$ cat src/rtl/dp_issue_if.sv
// Bus between the issue controller and its environment: instruction handshake,
// ALU drive/response and register-file write-back. slave = controller side.
interface dp_issue_if #(
  parameter int WIDTH = 32
);
  // Instruction handshake: an instruction transfers on a rising edge where
  // instr_valid and instr_ready are both high; instr_ready is high only in IDLE,
  // and instr/instr_valid are don't-care whenever instr_ready is low.
  logic             instr_valid;
  logic [31:0]      instr;
  logic             instr_ready;

  logic [3:0]       operation_select;
  logic             alu_carry_in;
  logic             alu_src_imm;
  logic [3:0]       rn_addr;
  logic [WIDTH-1:0] alu_result;
  logic             alu_n;
  logic             alu_z;
  logic             alu_c;
  logic             alu_v;

  logic [3:0]       rd_addr;
  logic [WIDTH-1:0] wb_data;
  logic             reg_write;
  logic [3:0]       flags;
  logic             done;
  logic             undef;

  // FSM state: 0 IDLE, 1 DECODE, 2 EXECUTE, 3 WRITEBACK
  logic [1:0]       state_dbg;

  modport slave (
    input  instr_valid, instr, alu_result, alu_n, alu_z, alu_c, alu_v,
    output instr_ready, operation_select, alu_carry_in, alu_src_imm, rn_addr,
           rd_addr, wb_data, reg_write, flags, done, undef, state_dbg
  );

  modport master (
    output instr_valid, instr, alu_result, alu_n, alu_z, alu_c, alu_v,
    input  instr_ready, operation_select, alu_carry_in, alu_src_imm, rn_addr,
           rd_addr, wb_data, reg_write, flags, done, undef, state_dbg
  );
endinterface

$ cat src/rtl/dp_issue_ctrl.sv
// Multi-cycle issue controller for ARM-style data-processing instructions:
// condition check, ALU drive, result capture, register write-back and NZCV update.
module dp_issue_ctrl #(
  parameter int WIDTH = 32
) (
  input  logic     clk,
  input  logic     reset,
  dp_issue_if.slave bus
);

  typedef enum logic [1:0] {
    S_IDLE      = 2'd0,
    S_DECODE    = 2'd1,
    S_EXECUTE   = 2'd2,
    S_WRITEBACK = 2'd3
  } state_t;

  state_t state, state_nx;

  logic [3:0]       cond_q;
  logic             imm_q;
  logic [3:0]       cmd_q;
  logic             s_q;
  logic [3:0]       rn_q;
  logic [3:0]       rd_q;
  logic [WIDTH-1:0] wb_q;
  logic [3:0]       stage_q;
  logic [3:0]       flags_q;

  logic             ready_c;
  logic             done_c;
  logic             undef_c;
  logic             reg_write_c;
  logic [3:0]       op_c;

  logic             cmd_undef;
  logic             is_cmp;
  logic             is_arith;
  logic             cond_ok;
  logic             flag_wr;
  logic             unused_instr_bits;

  assign unused_instr_bits = ^{bus.instr[27:26], bus.instr[11:0]};

  function automatic logic cond_pass(input logic [3:0] c, input logic [3:0] f);
    logic n, z, cf, v;
    {n, z, cf, v} = f;
    case (c)
      4'h0:    cond_pass = z;
      4'h1:    cond_pass = !z;
      4'h2:    cond_pass = cf;
      4'h3:    cond_pass = !cf;
      4'h4:    cond_pass = n;
      4'h5:    cond_pass = !n;
      4'h6:    cond_pass = v;
      4'h7:    cond_pass = !v;
      4'h8:    cond_pass = cf && !z;
      4'h9:    cond_pass = !cf || z;
      4'hA:    cond_pass = (n == v);
      4'hB:    cond_pass = (n != v);
      4'hC:    cond_pass = !z && (n == v);
      4'hD:    cond_pass = z || (n != v);
      4'hE:    cond_pass = 1'b1;
      default: cond_pass = 1'b0;
    endcase
  endfunction

  assign cmd_undef = (cmd_q == 4'b1000) || (cmd_q == 4'b1001) || (cmd_q == 4'b1011);
  assign is_cmp    = (cmd_q == 4'b1010);
  assign is_arith  = ((cmd_q >= 4'b0010) && (cmd_q <= 4'b0111)) || is_cmp;
  assign cond_ok   = cond_pass(cond_q, flags_q);
  assign flag_wr   = (state == S_WRITEBACK) && (s_q || is_cmp);

  always_ff @(posedge clk or posedge reset) begin
    if (reset) state <= S_IDLE;
    else       state <= state_nx;
  end

  always_comb begin
    state_nx    = state;
    ready_c     = 1'b0;
    done_c      = 1'b0;
    undef_c     = 1'b0;
    reg_write_c = 1'b0;
    op_c        = 4'b0000;
    case (state)
      S_IDLE: begin
        ready_c = 1'b1;
        if (bus.instr_valid) state_nx = S_DECODE;
      end
      S_DECODE: begin
        // An unsupported command is reported even when its condition fails.
        if (cmd_undef) begin
          undef_c  = 1'b1;
          done_c   = 1'b1;
          state_nx = S_IDLE;
        end else if (!cond_ok) begin
          done_c   = 1'b1;
          state_nx = S_IDLE;
        end else begin
          state_nx = S_EXECUTE;
        end
      end
      S_EXECUTE: begin
        op_c     = cmd_q;
        state_nx = S_WRITEBACK;
      end
      S_WRITEBACK: begin
        reg_write_c = !is_cmp;
        done_c      = 1'b1;
        state_nx    = S_IDLE;
      end
      default: state_nx = S_IDLE;
    endcase
  end

  always_ff @(posedge clk or posedge reset) begin
    if (reset) begin
      cond_q  <= 4'b0;
      imm_q   <= 1'b0;
      cmd_q   <= 4'b0;
      s_q     <= 1'b0;
      rn_q    <= 4'b0;
      rd_q    <= 4'b0;
      wb_q    <= '0;
      stage_q <= 4'b0;
      flags_q <= 4'b0;
    end else begin
      if ((state == S_IDLE) && bus.instr_valid) begin
        cond_q <= bus.instr[31:28];
        imm_q  <= bus.instr[25];
        cmd_q  <= bus.instr[24:21];
        s_q    <= bus.instr[20];
        rn_q   <= bus.instr[19:16];
        rd_q   <= bus.instr[15:12];
      end
      if (state == S_EXECUTE) begin
        wb_q    <= bus.alu_result;
        stage_q <= {bus.alu_n, bus.alu_z, bus.alu_c, bus.alu_v};
      end
      // Logical and move commands leave C and V untouched.
      if (flag_wr) begin
        if (is_arith) flags_q <= stage_q;
        else          flags_q <= {stage_q[3:2], flags_q[1:0]};
      end
    end
  end

  assign bus.instr_ready      = ready_c;
  assign bus.operation_select = op_c;
  assign bus.alu_carry_in     = flags_q[1];
  assign bus.alu_src_imm      = imm_q;
  assign bus.rn_addr          = rn_q;
  assign bus.rd_addr          = rd_q;
  assign bus.wb_data          = wb_q;
  assign bus.reg_write        = reg_write_c;
  assign bus.flags            = flags_q;
  assign bus.done             = done_c;
  assign bus.undef            = undef_c;
  assign bus.state_dbg        = state;

endmodule

$ cat src/flat_wrapper.sv
// flat-port wrapper written by rule: the top's interface ports become plain ports
module dp_issue_ctrl_flat 
#(
  parameter int WIDTH = 32
)
  (clk, reset, bus_instr_valid, bus_instr, bus_alu_result, bus_alu_n, bus_alu_z, bus_alu_c, bus_alu_v, bus_instr_ready, bus_operation_select, bus_alu_carry_in, bus_alu_src_imm, bus_rn_addr, bus_rd_addr, bus_wb_data, bus_reg_write, bus_flags, bus_done, bus_undef, bus_state_dbg);
  dp_issue_if #(.WIDTH(WIDTH)) bus_i ();
  input  logic clk;
  input  logic reset;
  input wire logic [$bits(bus_i.instr_valid)-1:0] bus_instr_valid;
  input wire logic [$bits(bus_i.instr)-1:0] bus_instr;
  input wire logic [$bits(bus_i.alu_result)-1:0] bus_alu_result;
  input wire logic [$bits(bus_i.alu_n)-1:0] bus_alu_n;
  input wire logic [$bits(bus_i.alu_z)-1:0] bus_alu_z;
  input wire logic [$bits(bus_i.alu_c)-1:0] bus_alu_c;
  input wire logic [$bits(bus_i.alu_v)-1:0] bus_alu_v;
  output wire logic [$bits(bus_i.instr_ready)-1:0] bus_instr_ready;
  output wire logic [$bits(bus_i.operation_select)-1:0] bus_operation_select;
  output wire logic [$bits(bus_i.alu_carry_in)-1:0] bus_alu_carry_in;
  output wire logic [$bits(bus_i.alu_src_imm)-1:0] bus_alu_src_imm;
  output wire logic [$bits(bus_i.rn_addr)-1:0] bus_rn_addr;
  output wire logic [$bits(bus_i.rd_addr)-1:0] bus_rd_addr;
  output wire logic [$bits(bus_i.wb_data)-1:0] bus_wb_data;
  output wire logic [$bits(bus_i.reg_write)-1:0] bus_reg_write;
  output wire logic [$bits(bus_i.flags)-1:0] bus_flags;
  output wire logic [$bits(bus_i.done)-1:0] bus_done;
  output wire logic [$bits(bus_i.undef)-1:0] bus_undef;
  output wire logic [$bits(bus_i.state_dbg)-1:0] bus_state_dbg;
  assign bus_i.instr_valid = bus_instr_valid;
  assign bus_i.instr = bus_instr;
  assign bus_i.alu_result = bus_alu_result;
  assign bus_i.alu_n = bus_alu_n;
  assign bus_i.alu_z = bus_alu_z;
  assign bus_i.alu_c = bus_alu_c;
  assign bus_i.alu_v = bus_alu_v;
  assign bus_instr_ready = bus_i.instr_ready;
  assign bus_operation_select = bus_i.operation_select;
  assign bus_alu_carry_in = bus_i.alu_carry_in;
  assign bus_alu_src_imm = bus_i.alu_src_imm;
  assign bus_rn_addr = bus_i.rn_addr;
  assign bus_rd_addr = bus_i.rd_addr;
  assign bus_wb_data = bus_i.wb_data;
  assign bus_reg_write = bus_i.reg_write;
  assign bus_flags = bus_i.flags;
  assign bus_done = bus_i.done;
  assign bus_undef = bus_i.undef;
  assign bus_state_dbg = bus_i.state_dbg;
  dp_issue_ctrl #(.WIDTH(WIDTH)) u_core (.clk(clk), .reset(reset), .bus(bus_i));
endmodule
$ cat config.mk
export PLATFORM = ihp-sg13g2
export DESIGN_NAME = dp_issue_ctrl_flat
export DESIGN_NICKNAME = d
export VERILOG_FILES = /design/src/rtl/dp_issue_if.sv /design/src/rtl/dp_issue_ctrl.sv /design/src/flat_wrapper.sv
export SDC_FILE = /design/constraint.sdc
export NUM_CORES = 1
export LEC_CHECK = 0
export BUFFER_PORTS_ARGS = -buffer_cell sg13g2_buf_4
export CAP_MARGIN = 20
export CORE_MARGIN = 22
export CORE_UTILIZATION = 31
export DETAILED_ROUTE_END_ITERATION = 7
export SLEW_MARGIN = 5
export SYNTH_ARGS = -nofsm -noshare
export SYNTH_HDL_FRONTEND = slang
export SYNTH_SLANG_ARGS = --single-unit
$ cat constraint.sdc
create_clock -name clk -period 2.4 [get_ports clk]
set_input_delay 0.48 -clock clk [delete_from_list [all_inputs] [get_ports clk]]
set_output_delay 0.48 -clock clk [all_outputs]
set_load 0.005 [all_outputs]
; Word level (Yosys, flattened, before mapping)
; Cells that the tools add are included.
[word_totals]
out_inout_bits = 56
reg_bits = 60
input_bits = 71
wordCells = 69
[classes]
muxes = 13
n_reduce_logical = 19
n_lt_le_gt_ge = 2
eq_ne = 24
[ops]
columns = op, count
row1 = $eq 4x4->1 const B, 11
row2 = $eq 4x3->1 const B, 4
row3 = $pmux 1 s15, 1
row4 = $eq 4x2->1 const B, 2
row5 = $pmux 2 s4, 1
row6 = $logic_or 1x1->1, 6
row7 = $mux 1, 6
row8 = $mux 2, 3
row9 = $logic_and 1x1->1, 5
row10 = $logic_not 1->1, 5
row11 = $eq 2x2->1 const B, 2
row12 = $eq 4x1->1 const B, 1
row13 = $ge 4x2->1 const B, 1
row14 = $le 4x3->1 const B, 1
row15 = $logic_not 4->1, 1
row16 = $mux 4, 1
row17 = $eq 2x1->1 const B, 1
row18 = $logic_not 2->1, 1
row19 = $ne 2x2->1 const B, 1
row20 = $pmux 1 s2, 1
row21 = $reduce_and 2->1, 1
row22 = $eq 1x1->1, 1
row23 = $ne 1x1->1, 1

; Longest topological paths before layout
; Gate-level depths: netlist of the first run.
[logic_depth]
word_depth = 6
depth_mapped = 5
ltp_nobuf = 5

; Worst setup path before layout of the first run
; OpenSTA, ideal clock, no wires.
[synth_timing]
path_type = reg2out
startpoint = reg u_core.cond_q[2]
endpoint = out bus_done
t_required_ns = 1.920
arrival_ns = 0.820
setup_slack_ns = 1.100
stages_incl_launch_ff = 6
n_path_buf = 0
path_cell_list = dfrbpq_1 mux4_1 xnor2_1 o21ai_1 nor2_1 a21o_1
[synth_via]
elab_chain_cells = 5
elab_cells_between_ends = 19
classes_between = eq/ne (14) / mux (4) / reduce/logical (1)
[synth_rtl]
columns = item, line_no
row1 = start: declaration, dp_issue_ctrl.sv:20  ; logic [3:0] cond_q;
row2 = start signal: assignment, dp_issue_ctrl.sv:130  ; cond_q <= bus.instr[31:28];
row3 = "$eq 4x4->1, or another cell as far along", dp_issue_ctrl.sv:48  ; case (c)
row4 = $pmux 1 s15 (*), dp_issue_ctrl.sv:48
row5 = $mux 1 (*), dp_issue_ctrl.sv:97  ; end else if (!cond_ok) begin
row6 = $mux 1 (*), dp_issue_ctrl.sv:93  ; if (cmd_undef) begin
row7 = $pmux 1 s2 (*), dp_issue_ctrl.sv:86  ; case (state)
row8 = end: declaration, flat_wrapper.sv:26  ; output wire logic [$bits(bus_i.done)-1:0] bus_done;
; Mark *: on every way between the ends. The rest lies on a longest branch, timed or not.

; Worst setup path after layout of the first run
; Same ends and word-level chain as after synthesis.

==> flow_summary.yaml, run 1 <==
sta:
  hold_viol_final: 0
  grt_setup_unrepaired: "no"
  fmax_mhz: 545
  fanout_violations: 1
  post-route-period-util_pct: 76.5
  clock_skew_ns: 0.00221
  period_needed_ns: 1.83
  slew_headroom_pct: 90.8
  finalSetupViolCount: 0
  drv_slew: 0
  tns_ns: 0
  tightest_slew_ns: 0.231
floorplan:
  tapCellCount: 0
  dieWidth_um: 166
  initial_utilization_pct: 32.2
  dieArea_um2: 27400
  die_y_um: 166
  core_um2: 14200
  pin_count: 127
  row_count: 31
synth:
  synthesis.nets: 250
  ys.flop_type: "dfrbpq_1"
  ys_seq_elements: 60
  yosysTopAreaCellShare_pct: 64.1
  yosysMostFrequentCell: "dfrbpq_1"
  yosys-top-cells-area: "dfrbpq_1, mux2_1, nor2_1, nor2b_1, mux4_1"
  synth_warnings: 1
  yosys.cell_types.count: 27
  syn_area_per_cell_um2: 25.6
  syn_inst: 179
  synth-seq-area-share_pct: 64.1
  netlist_area_um2: 4580
  netlist_top_cells_count: "dfrbpq_1, mux2_1, nor2_1"
  yosys.area.top_type: "dfrbpq_1"
worst_setup_path:
  crit_buf_inv: 1
  cp.depth: 6
  worstPathMaxFanout: 5
  r2r_slack_ns: 0.90
  worstPathRequired_ns: 1.92
  cp_cell_sequence: "nand2_1 -> nor4_1 -> or4_1 -> nand3_1 -> a21o_1 -> buf_4"
  slowest_delay_ns: 0.25
  worst-setup-path-type: "reg -> out"
  rr_endpoint: "u_core.bus.wb_data[24]"
  startpoint: "u_core.cond_q[2]"
  cp_top_family: "simple AND/OR/NAND/NOR gates"
  cp_slowest_cell: "dfrbpq_1"
  crit_end: "bus_done"
  r2r-start: "u_core.bus.state_dbg[1]"
  critPathLaunchType: "flop"
  cp-end-kind: "output port"
  critPathArrivalTime_ns: 1.35
  r2r_cells: 5
pwr:
  p_leak_nw: 532
  p_total_mw: 4.34
  powerDensity_nw_per_um2: 653
  ir_drop_uv: 8210
global_route:
  grt_pass1_wl_um: 15200
  grt_pass1_vias: 2019
  grt_usage_pct: 5.14
  grt_max_degree: 17
  antenna_found_initial: 0
  grt_overflow: 0
run_status:
  status: "complete, but fails checks"
  violations: "max-fanout violations"
cts:
  clockBufferDepth: 2
  clk_latency_ns: 0.32
  postCtsSetupBuffers: 0
  cts_root_buf: "buf_4"
  cts.sinks: 60
  cts_buffers: 17
  cts_tree: "built"
  clk_pin_slew_ns: 0.03
  cts.hold.buffers_added: 0
  ctsResizeCount: 0
  htreeDepth: 4
route:
  ant_nets: 0
  metal3_wirelength_um: 4120
  metal4_length_um: 44
  wl_metal2_um: 5730
  vias: 1705
  wl_per_cell_um: 30.9
  drc: 0
  routed.top_layer: "Metal4"
  vias_per_cell: 5.33
  drt_iter0_markers: 42
  drtPass1Iterations: 4
  drt_wl_total_um: 9890
hold_path:
  holdPathStages: 1
  hold_class: "reg -> reg"
  hp-start: "u_core.stage_q[3]"
cells_and_area:
  diodes: 0
  nets: 389
  syn2layout_area_growth_pct: 45.1
  drive_above_1_share_pct: 40.9
placed_design:
  hpwl_um: 8130
  port_buffers: 112
  gp_congestion: 0.557
run:
  cap_violations: 0
## stage by stage
step | utilization (%) | hold WS [ns] | setup slack (ns) | instance area (um^2) | cells
floorplan | - | 0.299 | 0.660 | 4580 | 179
global placement | 43.8 | 0.306 | 0.857 | 6240 | 299
finish | 46.8 | 0.317 | 0.565 | 6650 | 320
CTS | 46.8 | 0.314 | 0.552 | 6650 | 320
global route | 46.8 | 0.306 | 0.453 | 6650 | 320
detailed placement | 43.8 | 0.311 | 0.856 | 6240 | 299
## layout make-up
cell class | count | area, um^2
multi-input combinational | 108 | 1540
clock inverter | 4 | 21.8
inverter | 3 | 16.3
sequential | 60 | 2940
fill | 811 | 7580
clock buffer | 17 | 392
timing repair buffer | 128 | 1740
## report_power, final
group          switching (mW)  internal [mW]
registers               0.231           2.04
logic                   0.396          0.898
clock network           0.276          0.505
total                   0.902           3.44
## kinds of logic after synthesis
| family | count (synthesis) | synth area share, % |
|---|---|---|
| simple gates | 38 | 7.16 |
| xor+xnor | 2 | 0.633 |
| buf+inv | 11 | 2.30 |
| compound gates | 9 | 1.98 |
| flops | 60 | 64.1 |
| mux | 59 | 23.8 |
## worst reg2reg max path, stage by stage (launching register included)
cell and delay, ns:
dfrbpq_1 0.25, nor2b_1 0.23, buf_1 0.23, buf_1 0.23, buf_1 0.24, mux2_1 0.21
## how the worst min path moves through the flow
stage,to
floorplan,u_core.bus.flags[2]
global placement,u_core.bus.flags[0]
detailed placement,u_core.bus.flags[1]
CTS,u_core.bus.state_dbg[0]
global route,u_core.bus.wb_data[29]
finish,u_core.stage_q[3]
## registers in the layout (all words and copies together), names as in the netlist
register,flops
u_core.cmd_q,4
u_core.bus.wb_data,32
u_core.bus.rd_addr,4
u_core.s_q,1
u_core.cond_q,4
u_core.bus.state_dbg,2
u_core.stage_q,4
u_core.bus.rn_addr,4
u_core.bus.alu_src_imm,1
u_core.bus.flags,4
## per-layer routing
metal | vias to the layer above | global-route usage, %
Metal1 | 948 | -
Metal2 | 751 | 13.4
Metal3 | 6 | 7.84
Metal4 | 0 | 0
Metal5 | - | 0
## cells in the final DEF (no fill, tap or decap)
| master | Yosys | layout |
|---|---|---|
| buf_4 | 1 | 113 |
| or2_1 | 1 | 1 |
| dfrbpq_1 | 60 | 60 |
| nand2_1 | 5 | 5 |
| buf_1 | 2 | 15 |
| mux2_2 | 1 | 1 |
| and2_1 | 4 | 4 |
| xor2_1 | 1 | 1 |
| nor2b_1 | 7 | 7 |
| mux2_1 | 57 | 57 |
| nor3_1 | 1 | 1 |
| buf_2 | 4 | 1 |
| nand2b_1 | 4 | 4 |
| nor4_1 | 1 | 1 |
| a21oi_1 | 2 | 2 |
| a22oi_1 | 1 | 1 |
| buf_8 | 1 | 16 |
| and3_1 | 1 | 1 |
| nor2_1 | 11 | 11 |
| xnor2_1 | 1 | 1 |
| nand4_1 | 1 | 1 |
| mux4_1 | 1 | 1 |
| or4_1 | 1 | 1 |
| a21o_1 | 2 | 2 |
| inv_1 | 3 | 7 |
| o21ai_1 | 4 | 4 |
| nand3_1 | 1 | 1 |
(Power assumes the default switching activity.)
==> inputs of run 2 (changes only) <==
==> constraint.sdc (replaced) <==
create_clock -name clk -period 1.8 [get_ports clk]
set_input_delay 0.36 -clock clk [delete_from_list [all_inputs] [get_ports clk]]
set_output_delay 0.36 -clock clk [all_outputs]
set_load 0.005 [all_outputs]
==> run 2 against run 1 <==
The run still ends with max-fanout violations unresolved. Register-to-register slack got worse by 0.38 ns. Sequential cell count unchanged. Combinational power increased by 34%. Critical path depth unchanged. Wire length increased by 0.80%. Non-clock buffer count increased by 5. Sequential power increased by 33%. Utilization increased by 0.36 points. Design area increased by 0.76%. Largest cell class unchanged.
==> flow_summary.yaml, run 2 (synthesis gave the netlist of run 1 again) <==
route:
  vias_per_cell: 5.38
  drt_wl_total_um: 9970
  vias: 1747
  ant_nets: 0
  drtPass1Iterations: 3
  drc: 0
  drt_iter0_markers: 64
  wl_per_cell_um: 30.7
cts:
  cts_buffers: 17
  clk_latency_ns: 0.33
  cts.hold.buffers_added: 0
  cts.sinks: 60
  clockBufferDepth: 2
  ctsResizeCount: 0
  cts_root_buf: "buf_4"
  htreeDepth: 4
  cts_tree: "built"
  postCtsSetupBuffers: 0
  clk_pin_slew_ns: 0.03
pwr:
  pwr-share-clk_pct: 18.1
  powerDensity_nw_per_um2: 868
  p_switching_mw: 1.22
  switching_share_pct: 21.0
  pwr-share-seq_pct: 52.1
  combinationalPowerShare_pct: 29.8
  p_leak_nw: 528
  ir_drop_uv: 10400
  internal-power_mw: 4.60
sta:
  period_needed_ns: 1.66
  hold_viol_final: 0
  clock_skew_ns: 0.00318
  fanout_violations: 1
  grt_setup_unrepaired: "no"
  drv_slew: 0
  tns_ns: 0
  slew_headroom_pct: 90.7
  tightest_slew_ns: 0.233
  fmax_mhz: 603
  post-route-period-util_pct: 92.1
  fin_ws_ns: 0.143
  finalSetupViolCount: 0
placed_design:
  placed_area_um2: 6270
  dp.cells: 304
  hpwl_um: 8180
  dpl_worst_slack_ns: 0.454
  port_buffers: 112
  gp_congestion: 0.552
floorplan:
  dieArea_um2: 27400
  initial_utilization_pct: 32.2
  dieWidth_um: 166
  pin_count: 127
  tapCellCount: 0
  row_count: 31
  die_y_um: 166
  core_um2: 14200
worst_setup_path:
  cp_cell_sequence: "xor2_1 -> nor4_2 -> or4_1 -> nand3_1 -> a21o_1 -> buf_4"
  critPathArrivalTime_ns: 1.30
  cp_slowest_cell: "dfrbpq_1"
  worstPathMaxFanout: 4
  crit_buf_inv: 1
  slowest_delay_ns: 0.22
  worst-setup-path-type: "reg -> out"
  critPathLaunchType: "flop"
  r2r_slack_ns: 0.52
  cp-end-kind: "output port"
  cp_top_family: "simple AND/OR/NAND/NOR gates"
  worstPathRequired_ns: 1.44
hold_path:
  hold_class: "in -> reg"
cells_and_area:
  nets: 394
  stdcell_area_um2: 6700
  final_common_cell: "buf_4"
  utilization_pct: 47.1
  largest_reg_flops: 32
  drive_above_1_share_pct: 40.9
  syn2layout_area_growth_pct: 46.2
  fillers: 807
  fin_cells: 325
  layout_common_cells: "buf_4, dfrbpq_1, mux2_1, buf_1, buf_8"
  diodes: 0
global_route:
  grt_max_degree: 17
  grt_usage_pct: 5.20
  grt_overflow: 0
  grt_pass1_wl_um: 15300
  antenna_found_initial: 0
  grt_pass1_vias: 2055
run_status:
  violations: "max-fanout violations"
  status: "complete, but fails checks"
run:
  cap_violations: 0
## run 2: changes by cell type in the layout (fill, tap and decap cells not counted), sizes merged
| cell | before | now |
|---|---|---|
| buf | 145 | 150 |
## run 2: worst paths after layout
path / start / end / depth (start not counted)
min reg2reg: u_core.stage_q[2] / u_core.bus.flags[2] / 1
max in group asynchronous: reset / u_core.bus.rd_addr[3] / 4
min: bus_instr_valid / u_core.bus.state_dbg[0] / 3
max: u_core.bus.flags[3] / bus_done / 6
min in group asynchronous: reset / u_core.bus.wb_data[16] / 3
max reg2reg: u_core.bus.state_dbg[1] / u_core.bus.wb_data[11] / 4
## run 2: cell type report
class	instances	area, um^2	area share [%]
Timing Repair Buffer	133	1780	26.5
Clock inverter	4	21.8	0.325
Inverter	3	16.3	0.244
Clock buffer	17	392	5.85
Multi-Input combinational cell	108	1550	23.2
Sequential cell	60	2940	43.9
## run 2: power by group through the flow
| stage | combinational, mW | sequential [mW] | clock (mW) |
|---|---|---|---|
| 3_5_place_dp | 1.77 | 3.05 | 0 |
| 6_report | 1.73 | 3.03 | 1.05 |
| 3_3_place_gp | 1.75 | 3.04 | 0 |
| 5_1_grt | 1.89 | 3.10 | 1.14 |
| 2_1_floorplan | 0.859 | 2.97 | 0 |
| 4_1_cts | 1.77 | 3.04 | 1.08 |
## run 2: per-stage QoR
| stage | hold WS [ns] | power (mW) |
|---|---|---|
| detailed placement | 0.310 | 4.82 |
| global route | 0.178 | 6.13 |
| finish | 0.209 | 5.82 |
| CTS | 0.195 | 5.90 |
| floorplan | 0.299 | 3.83 |
| global placement | 0.309 | 4.79 |
## run 2: worst register-to-register path, stage delays in order, from the launching register on
cell and delay [ns]:
dfrbpq_1 0.25, nor2b_1 0.23, buf_1 0.23, buf_1 0.26, mux2_1 0.21
## run 2: per-layer routing
layer,wire [um],global-route usage [%],vias to the layer above
Metal1,-,-,966
Metal2,5700,13.4,777
Metal3,4250,8.05,4
Metal4,20,0,0
Metal5,0,0,-
==> inputs of run 3 (changes only) <==
--- a/config.mk
+++ b/config.mk
@@ -6,10 +6,11 @@
 export NUM_CORES = 1
 export LEC_CHECK = 0
 export BUFFER_PORTS_ARGS = -buffer_cell sg13g2_buf_4
-export CAP_MARGIN = 20
+export CAP_MARGIN = 15
 export CORE_MARGIN = 22
 export CORE_UTILIZATION = 31
 export DETAILED_ROUTE_END_ITERATION = 7
+export MAX_ROUTING_LAYER = Metal4
 export SLEW_MARGIN = 5
 export SYNTH_ARGS = -nofsm -noshare
 export SYNTH_HDL_FRONTEND = slang
==> run 3 against run 2 <==
The run still ends with max-fanout violations unresolved. Wire length is essentially flat. Sequential cell count is the same. Maximum frequency shrank 2.3%. Clock skew grew 0.0036 ns. Sequential share of layout area is essentially flat. Clock power is essentially flat. Via count grew 1.0%. Cell count is the same. Non-clock buffer count is the same. Sequential power is essentially flat. Count of clock-buffer cells in the layout is the same. Register-to-register slack is essentially flat. Largest power group unchanged. Critical path type unchanged. Critical endpoint unchanged.
==> flow_summary.yaml, run 3 (synthesis gave the netlist of run 1 again) <==
run_status:
  status: "complete, but fails checks"
  violations: "max-fanout violations"
sta:
  period_needed_ns: 1.70
  hold_viol_final: 0
  tightest_slew_ns: 0.234
  slew_headroom_pct: 90.7
  timing.hold.ws_ns: 0.211
  grt_setup_unrepaired: "no"
  post-route-period-util_pct: 94.2
  clock_skew_ns: 0.00675
  finalSetupViolCount: 0
  drv_slew: 0
  fmax_mhz: 590
  fin_ws_ns: 0.104
  tns_ns: 0
  fanout_violations: 1
floorplan:
  dieArea_um2: 27400
  tapCellCount: 0
  row_count: 31
  die_y_um: 166
  initial_utilization_pct: 32.2
  dieWidth_um: 166
  core_um2: 14200
  pin_count: 127
global_route:
  grt_overflow: 0
  grt_usage_pct: 7.24
  grt_max_degree: 17
  grt_pass1_wl_um: 15300
  grt_pass1_vias: 2073
  antenna_found_initial: 0
placed_design:
  hpwl_um: 8180
  port_buffers: 112
  dpl_worst_slack_ns: 0.454
  dp.cells: 304
  gp_congestion: 0.688
  placed_area_um2: 6270
worst_setup_path:
  cp-end-kind: "output port"
  worst-setup-path-type: "reg -> out"
  crit_buf_inv: 1
  r2r_slack_ns: 0.52
  r2r-start: "u_core.bus.state_dbg[1]"
  worstPathRequired_ns: 1.44
  critPathArrivalTime_ns: 1.34
  critPathLaunchType: "flop"
  worstPathMaxFanout: 5
  slowest_delay_ns: 0.27
  cp_cell_sequence: "mux4_1 -> xnor2_1 -> o21ai_1 -> nor2_1 -> a21o_1 -> buf_4"
  rr_endpoint: "u_core.bus.wb_data[21]"
  r2r_cells: 4
  cp_slowest_cell: "mux4_1"
  cp_top_family: "multiplexers"
route:
  vias: 1765
  wl_per_cell_um: 30.7
  drc: 0
  drtPass1Iterations: 4
  drt_iter0_markers: 76
  drt_wl_total_um: 9970
  ant_nets: 0
  vias_per_cell: 5.43
cells_and_area:
  seq_area_um2: 2940
  final_common_cell: "buf_4"
  diodes: 0
  stdcell_area_um2: 6700
  nets: 394
  fin_cells: 325
  fillers: 807
  layout_common_cells: "buf_4, dfrbpq_1, mux2_1, buf_1, buf_8"
  drive_above_1_share_pct: 40.6
  syn2layout_area_growth_pct: 46.2
  multi_input_area_um2: 1550
  largest_reg_flops: 32
  utilization_pct: 47.1
pwr:
  internal-power_mw: 4.59
  combinationalPowerShare_pct: 29.8
  pwr-share-seq_pct: 52.1
  p_switching_mw: 1.21
  pwr-share-clk_pct: 18.1
  p_leak_nw: 528
  switching_share_pct: 20.9
  p_total_mw: 5.81
  ir_drop_uv: 10400
  powerDensity_nw_per_um2: 867
run:
  cap_violations: 0
cts:
  htreeDepth: 4
  postCtsSetupBuffers: 0
  clockBufferDepth: 2
  cts.sinks: 60
  cts_tree: "built"
  clk_pin_slew_ns: 0.03
  cts_buffers: 17
  clk_latency_ns: 0.33
  cts_root_buf: "buf_4"
hold_path:
  hp-start: "bus_instr_valid"
  holdPathStages: 3
  hold_class: "in -> reg"
  holdPathEnd: "u_core.bus.state_dbg[0]"
==> run 3: cell type report <==
cell class / instances / share of cell area (%)
Clock buffer: 17 / 5.85
Clock inverter: 4 / 0.325
Inverter: 3 / 0.244
Multi-Input combinational cell: 108 / 23.2
Sequential cell: 60 / 43.9
Timing Repair Buffer: 133 / 26.5
==> run 3: per-layer routing <==
metal   wire length [um]  vias up  share of wire (%)  global-route usage, %
Metal5                 0        -                  0                      -
Metal4                75        0               0.75                      0
Metal3              4270       12                 43                   8.10
Metal2              5620      792                 56                   13.3
Metal1                 -      961                  -                      -
==> run 3: worst register-to-register path, delay by kind of cell, from the launching register on <==
kind / cells / stage delay [ns]
muxes: 1 / 0.21
DFF: 1 / 0.24
and+or+nand+nor: 1 / 0.22
buffers and inverters: 2 / 0.48
==> run 3: worst max path at each step <==
stage                                 from                endpoint  cells past startpoint
final                     u_core.cond_q[2]                bus_done                      6
after global routing      u_core.cond_q[2]                bus_done                      6
after CTS                 u_core.cond_q[2]                bus_done                      6
after detailed placement  u_core.cond_q[2]                bus_done                      6
after global placement    u_core.cond_q[2]                bus_done                      6
after floorplan                      reset  u_core.bus.alu_src_imm                      1
==> run 3: power by group through the flow <==
stage	clock, mW	combinational [mW]	sequential (mW)
3_3_place_gp	0	1.75	3.04
3_5_place_dp	0	1.77	3.05
4_1_cts	1.08	1.77	3.04
2_1_floorplan	0	0.859	2.97
6_report	1.05	1.73	3.02
5_1_grt	1.14	1.89	3.10
==> run 3: timing repair <==
item	4_1_cts	5_1_grt
hold buffers	0	0
resized for setup	0	2
endpoints found under the setup margin	0	1
